<file path="src/rtl/lc4_pkg.sv">
// Shared LC4 datapath definitions: NZP encodings, the NOP word and the M/W latch record.
// Imported by the writeback stage and by the NZP generator reused in X.
package lc4_pkg;

    localparam int unsigned LC4_XLEN = 16;

    localparam logic [2:0] NZP_N   = 3'b100;
    localparam logic [2:0] NZP_Z   = 3'b010;
    localparam logic [2:0] NZP_P   = 3'b001;
    localparam logic [2:0] NZP_RST = 3'b000;

    localparam logic [15:0] LC4_NOP = 16'h0000;

    // Everything the W stage needs about one instruction.
    typedef struct packed {
        logic                valid;
        logic [15:0]         pc;
        logic [15:0]         insn;
        logic [2:0]          rd;
        logic                rd_we;
        logic                nzp_we;
        logic [LC4_XLEN-1:0] result;
    } mw_latch_t;

endpackage

</file>
<file path="src/rtl/lc4_nzp_gen.sv">
// Maps a datapath result to its 3-bit NZP condition code (negative / zero / positive).
// Purely combinational; shared between the X and W stages.
module lc4_nzp_gen
    import lc4_pkg::*;
#(
    parameter int n = 16
) (
    input  logic [n-1:0] result,
    output logic [2:0]   nzp
);

    always_comb begin
        nzp = NZP_P;
        if (result[n-1]) begin
            nzp = NZP_N;
        end else if (result == '0) begin
            nzp = NZP_Z;
        end
    end

endmodule

</file>
<file path="src/rtl/lc4_writeback_stage.sv">
// LC4 writeback (W) stage: M/W latch, register-file write port, NZP register,
// retired-instruction counter and W->D read bypass.
module lc4_writeback_stage
    import lc4_pkg::*;
#(
    parameter int n = 16
) (
    input  logic         clk,
    input  logic         rst,
    input  logic         gwe,
    input  logic         i_valid,
    input  logic [15:0]  i_pc,
    input  logic [15:0]  i_insn,
    input  logic [2:0]   i_rd,
    input  logic         i_rd_we,
    input  logic         i_nzp_we,
    input  logic [n-1:0] i_result,
    input  logic         i_flush,
    output logic [2:0]   o_rd,
    output logic [n-1:0] o_wdata,
    output logic         o_rd_we,
    output logic         o_w_valid,
    output logic [15:0]  o_w_pc,
    output logic [15:0]  o_w_insn,
    output logic [2:0]   o_nzp,
    output logic [2:0]   o_nzp_next,
    input  logic [2:0]   i_rs,
    input  logic [2:0]   i_rt,
    input  logic [n-1:0] i_rs_rf,
    input  logic [n-1:0] i_rt_rf,
    output logic [n-1:0] o_rs_data,
    output logic [n-1:0] o_rt_data,
    output logic [31:0]  o_retired
);

    // The latch record carries LC4_XLEN result bits, so n must equal LC4_XLEN.
    mw_latch_t   w_q, w_d;
    logic [2:0]  nzp_q, nzp_d;
    logic [31:0] retired_q, retired_d;
    logic [2:0]  nzp_gen;
    logic        nzp_upd;

    lc4_nzp_gen #(.n(n)) u_nzp_gen (
        .result (w_q.result),
        .nzp    (nzp_gen)
    );

    assign nzp_upd = w_q.valid & w_q.nzp_we;

    always_comb begin
        w_d       = w_q;
        nzp_d     = nzp_q;
        retired_d = retired_q;
        if (gwe) begin
            if (i_flush) begin
                w_d      = '0;
                w_d.insn = LC4_NOP;
            end else begin
                w_d.valid  = i_valid;
                w_d.pc     = i_pc;
                w_d.insn   = i_insn;
                w_d.rd     = i_rd;
                w_d.rd_we  = i_rd_we;
                w_d.nzp_we = i_nzp_we;
                w_d.result = i_result;
            end
            if (nzp_upd) begin
                nzp_d = nzp_gen;
            end
            // The instruction in W retires at the edge that moves it out.
            if (w_q.valid) begin
                retired_d = retired_q + 32'd1;
            end
        end
    end

    always_ff @(posedge clk or posedge rst) begin
        if (rst) begin
            w_q       <= '0;
            nzp_q     <= NZP_RST;
            retired_q <= '0;
        end else begin
            w_q       <= w_d;
            nzp_q     <= nzp_d;
            retired_q <= retired_d;
        end
    end

    assign o_rd       = w_q.rd;
    assign o_wdata    = w_q.result;
    assign o_rd_we    = w_q.valid & w_q.rd_we;
    assign o_w_valid  = w_q.valid;
    assign o_w_pc     = w_q.pc;
    assign o_w_insn   = w_q.insn;
    assign o_nzp      = nzp_q;
    assign o_nzp_next = nzp_upd ? nzp_gen : nzp_q;
    assign o_retired  = retired_q;

    assign o_rs_data = (o_rd_we && (i_rs == w_q.rd)) ? w_q.result : i_rs_rf;
    assign o_rt_data = (o_rd_we && (i_rt == w_q.rd)) ? w_q.result : i_rt_rf;

endmodule

</file>
<file path="config.mk">
export PLATFORM = ihp-sg13g2
export DESIGN_NAME = lc4_writeback_stage
export DESIGN_NICKNAME = d
export VERILOG_FILES = /design/src/rtl/lc4_pkg.sv /design/src/rtl/lc4_nzp_gen.sv /design/src/rtl/lc4_writeback_stage.sv
export SDC_FILE = /design/constraint.sdc
export NUM_CORES = 1
export LEC_CHECK = 0
export BUFFER_PORTS_ARGS = -buffer_cell sg13g2_buf_2
export CAP_MARGIN = 20
export CORE_MARGIN = 20
export CORE_UTILIZATION = 40
export CTS_BUF_LIST = sg13g2_buf_8
export DETAILED_ROUTE_END_ITERATION = 10
export GPL_ROUTABILITY_DRIVEN = 0
export PLACE_DENSITY = 0.76
export SYNTH_ARGS = -nofsm -noshare
export SYNTH_HDL_FRONTEND = slang
export SYNTH_SLANG_ARGS = --single-unit
</file>
<file path="constraint.sdc">
create_clock -name clk -period 3.9 [get_ports clk]
set_input_delay 0.585 -clock clk [delete_from_list [all_inputs] [get_ports clk]]
set_output_delay 0.585 -clock clk [all_outputs]
set_load 0.01 [all_outputs]
</file>
## Word-level counts from Yosys, hierarchy flattened

Index checks and enable logic that the tools add are counted.
Widths: inputs -> output; s select.

| operators by class | value |
|---|---|
| add/subtract/negate cells | 1 |
| multiply operators | 0 |
| divide/modulo/power cells | 0 |
| magnitude comparators | 0 |
| equality and inequality tests | 2 |
| shift-type cells | 0 |
| muxes and demuxes | 6 |
| bitwise logic cells | 2 |
| reductions and logical operators | 4 |

Operators with widths:

| operator | number |
|---|---|
| $mux 54 | 1 |
| $add 32x1->32 const B | 1 |
| $mux 16 | 2 |
| $logic_not 16->1 | 1 |
| $eq 3x3->1 | 2 |
| $mux 3 | 2 |
| $and 1x1->1 | 2 |
| $logic_and 1x1->1 | 2 |
| $mux 2 | 1 |
| $reduce_and 2->1 | 1 |

| word-level totals | value |
|---|---|
| bits in registers | 89 |
| bits in latches | 0 |
| bits in writable memories | 0 |
| ROM bits | 0 |
| bits of input ports | 96 |
| output and inout bits | 123 |
| memories kept | 0 |

## Depth between registers and ports, before layout

| depth | value |
|---|---|
| word-level depth | 4 |
| mapped depth | 7 |
| depth with buffers taken out | 4 |

## By module

A second synthesis with hierarchy kept.

| unflattened totals | value |
|---|---|
| cell total of the unflattened synthesis | 400 |
| area, all modules | 7642.1 sq um |

By module, submodules not included:

| module | instances | cells an instance | area an instance (sq um) | sequential area each (sq um) |
|---|---|---|---|---|
| lc4_writeback_stage | 1 | 393 | 7536.8 | 4360.0 |
| lc4_nzp_gen | 1 | 7 | 105.2 | 0.0 |

## Least setup slack after synthesis

OpenSTA, ideal clock, no wires.

| timing path | value |
|---|---|
| kind | input to output |
| start | input port i_rs[1] |
| end | output port o_rs_data[10] |
| data arrival time | 1.425 ns |
| data required time | 3.315 ns |
| slack | 1.890 ns |
| stages on the path | 4 |
| cells stage by stage | xor2_1 nor4_2 buf_2 mux2_1 |

| on the way | value |
|---|---|
| word-level cells in the longest chain between the ends | 3 |

RTL lines:

| element | RTL line | RTL |
|---|---|---|
| start: declaration | lc4_writeback_stage.sv:27 | `input logic [2:0] i_rs,` |
| $eq 3x3->1 | lc4_writeback_stage.sv:99 | `assign o_rs_data = (o_rd_we && (i_rs == w_q.rd)) ? w_q.result : i_rs_rf;` |
| $logic_and 1x1->1 | lc4_writeback_stage.sv:99 |  |
| $mux 16 | lc4_writeback_stage.sv:99 |  |
| end: declaration | lc4_writeback_stage.sv:31 | `output logic [n-1:0] o_rs_data,` |

No other way between the ends.

## Worst setup path in the final report

| timing path | value |
|---|---|
| start | input port i_rt[1] |
| end | output port o_rt_data[8] |

| on the way | value |
|---|---|
| word-level cells in the longest chain between the ends | 3 |

RTL lines:

| element | RTL line | RTL |
|---|---|---|
| start: declaration | lc4_writeback_stage.sv:28 | `input logic [2:0] i_rt,` |
| $eq 3x3->1 | lc4_writeback_stage.sv:100 | `assign o_rt_data = (o_rd_we && (i_rt == w_q.rd)) ? w_q.result : i_rt_rf;` |
| $logic_and 1x1->1 | lc4_writeback_stage.sv:100 |  |
| $mux 16 | lc4_writeback_stage.sv:100 |  |
| end: declaration | lc4_writeback_stage.sv:32 | `output logic [n-1:0] o_rt_data,` |

No other way between the ends.

==> out/metrics.cfg <==
[run_status]
status=finished, violations left
violations=fanout limit

[timing]
rsz0062_at_grt=no
fin_setup_tns_ns=0
tightest_slew_ns=0.445
hold_viol=0
slew_violations=0
fmax_mhz=428
setup_viol=0
finalHoldWorstSlack_ns=0.279
timing.final.crit_share_pct=59.9
max_slew_margin_pct=82.3
fin_skew_ns=0.00672
period_minus_slack_ns=2.34
fanout_violations=1
fin_ws_ns=1.56

[critical_path]
crit_path_end_kind=output pin
cp_max_fo=8
critPathLaunchType=primary input
cp.arrival_ns=1.75
crit_type=in2out
cp.required_ns=3.31
r2r_cells=7

[synth]
synth_top_area_share_pct=57.0
yosys.area.top_type=dfrbpq_1
synth_nets=507
synthCells=411
synth_area_mm2=0.00765
synth_cell_types=25
avgSynthCellArea_um2=18.6
synth_commonest_cells=dfrbpq_1, buf_1, inv_1
netlist_top_cells_area=dfrbpq_1, mux2_1, a22oi_1, buf_1, xnor2_1
synth_flop_cell=dfrbpq_1
synth-seq-area-share_pct=57.0
synth-seq-cells=89
yosys_warnings=1
synth.most_common_cell=dfrbpq_1

[min_path]
min_path_cells=1
min_path_type=reg2reg

[placement]
place_ws_ns=1.56
port_buffers=218
dp_hpwl_um=15800

[power]
ir_worst_vdd_mv=3.27
p_clk_share_pct=25.7
p_per_area_mw_per_mm2=218
p_int_uw=1760
power.switching_uw=385
seqPwrFrac_pct=63.6
swShare_pct=18.0
comb_power_share_pct=10.7
p_leak_uw=0.592

[detailed_routing]
routed_wl_um=18900
viasPerCell=5.53
drt-pass1-iter-count=4
drc=0
ant_nets=0
drt_first_iter_violations=157
routedWlPerCell_um=30.2
via_count=3450

[cells_and_area]
area_growth_pct=28.4
layout-drive-gt1-share_pct=38.1
num_antenna_cells=0
fin_util_pct=53.9
layout.nets=715
fillers=991

[clock_network]
clockRootBuffer=buf_8
cts.sinks=89
hold_buffers=0
cts.clk_slew.worst_paths_ns=0.03
max-clock-path-buffers=2
post-cts-setup-buffer-count=0
cts_resized=0
cts_made_buffers=17
clkLatencyLatePin_ns=0.23
h-tree-depth=4
cts_tree=built

[global_route]
antenna_found_initial=0
grt_max_degree=17
grt_pass1_wl_um=27700
globalRouteTotalUtil_pct=7.86
grt-ovfl-total=0
grt_pass1_vias=3715

[die]
core_area_mm2=0.0182
die_x_um=178
rows=35
fp.dieH_um=178
start_util_pct=42.0
die-area_mm2=0.0318
io_pins=219
nWellTaps=0

[run]
maxCapViolCount=0

==> state kept, by name, indices dropped and copies added, names as in the netlist <==
signal     cells
o_rd           3
o_w_valid      1
o_w_pc        16
o_retired     32
w_q            2
o_nzp          3
o_w_insn      16
o_wdata       16
==> power by group through the flow <==
stage	clock network (uW)	registers (uW)	logic (uW)
floorplan	0	1370	110
global placement	0	1370	226
detailed placement	0	1380	232
CTS	563	1370	232
global route	599	1370	250
finish	551	1360	230
==> worst max-delay path, stage by stage <==
cell	delay, ns
buf_2	0.06
xor2_1	0.10
nor4_2	0.19
buf_1	0.24
buf_1	0.26
mux2_1	0.22
buf_2	0.09
==> stage by stage <==
step / instance area (um2) / cells / power, uW
after floorplan: 7650 / 411 / 1480
after global placement: 9390 / 600 / 1600
after detailed placement: 9390 / 600 / 1610
after CTS: 9830 / 624 / 2160
after global routing: 9830 / 624 / 2220
final: 9830 / 624 / 2150
==> layer usage <==
metal   GRT usage (%)  wire length [um]  vias to the layer above
Metal5              0                 0                        -
Metal4              0               102                        0
Metal3           12.9              9040                       26
Metal2           19.3              9730                     1577
Metal1              -                 -                     1847
==> cells by family (layout without fill, tap and decap cells) <==
logic type,after synthesis,in the layout,synth area share (%)
buffers and inverters,126,339,11.0
DFF,89,89,57.0
and+or+nand+nor,66,66,8.65
AOI/OAI and AO/OA,59,59,8.37
xor gates and xnor gates,38,38,7.21
muxes,33,33,7.82
==> layout make-up <==
class	instances	area (um2)	area share [%]
Sequential cell	89	4360	44.4
Clock buffer	17	401	4.08
Multi-Input combinational cell	196	2450	25.0
Timing Repair Buffer	257	2260	23.0
Inverter	58	316	3.21
Clock inverter	7	38.1	0.388
==> path summary, 6_finish.rpt <==
kind                          startpoint             to  slack (ns)
hold reg to reg            o_retired[31]  o_retired[31]        0.28
max in group asynchronous            rst    o_wdata[13]        2.37
setup / recovery                 i_rt[1]   o_rt_data[8]        1.56
setup reg to reg               o_w_valid  o_retired[29]        2.24
min in group asynchronous            rst  o_retired[14]        0.73
hold / removal             o_retired[31]  o_retired[31]        0.28
==> layout by cell type, fill, tap and decap left out, drive strengths merged <==
cell type  Yosys  routed
dfrbpq        89      89
nor4           6       6
nand3         13      13
o21ai          2       2
mux2          33      33
a21oi          1       1
xnor2         29      29
a21o           3       3
a22oi         53      53
nand2         13      13
nand4         16      16
and4           2       2
and2           6       6
or4            1       1
and3           1       1
xor2           9       9
or2            1       1
nor2           3       3
buf           68     274
inv           58      65
nor3           4       4
Power figures use the tool's default switching activity.
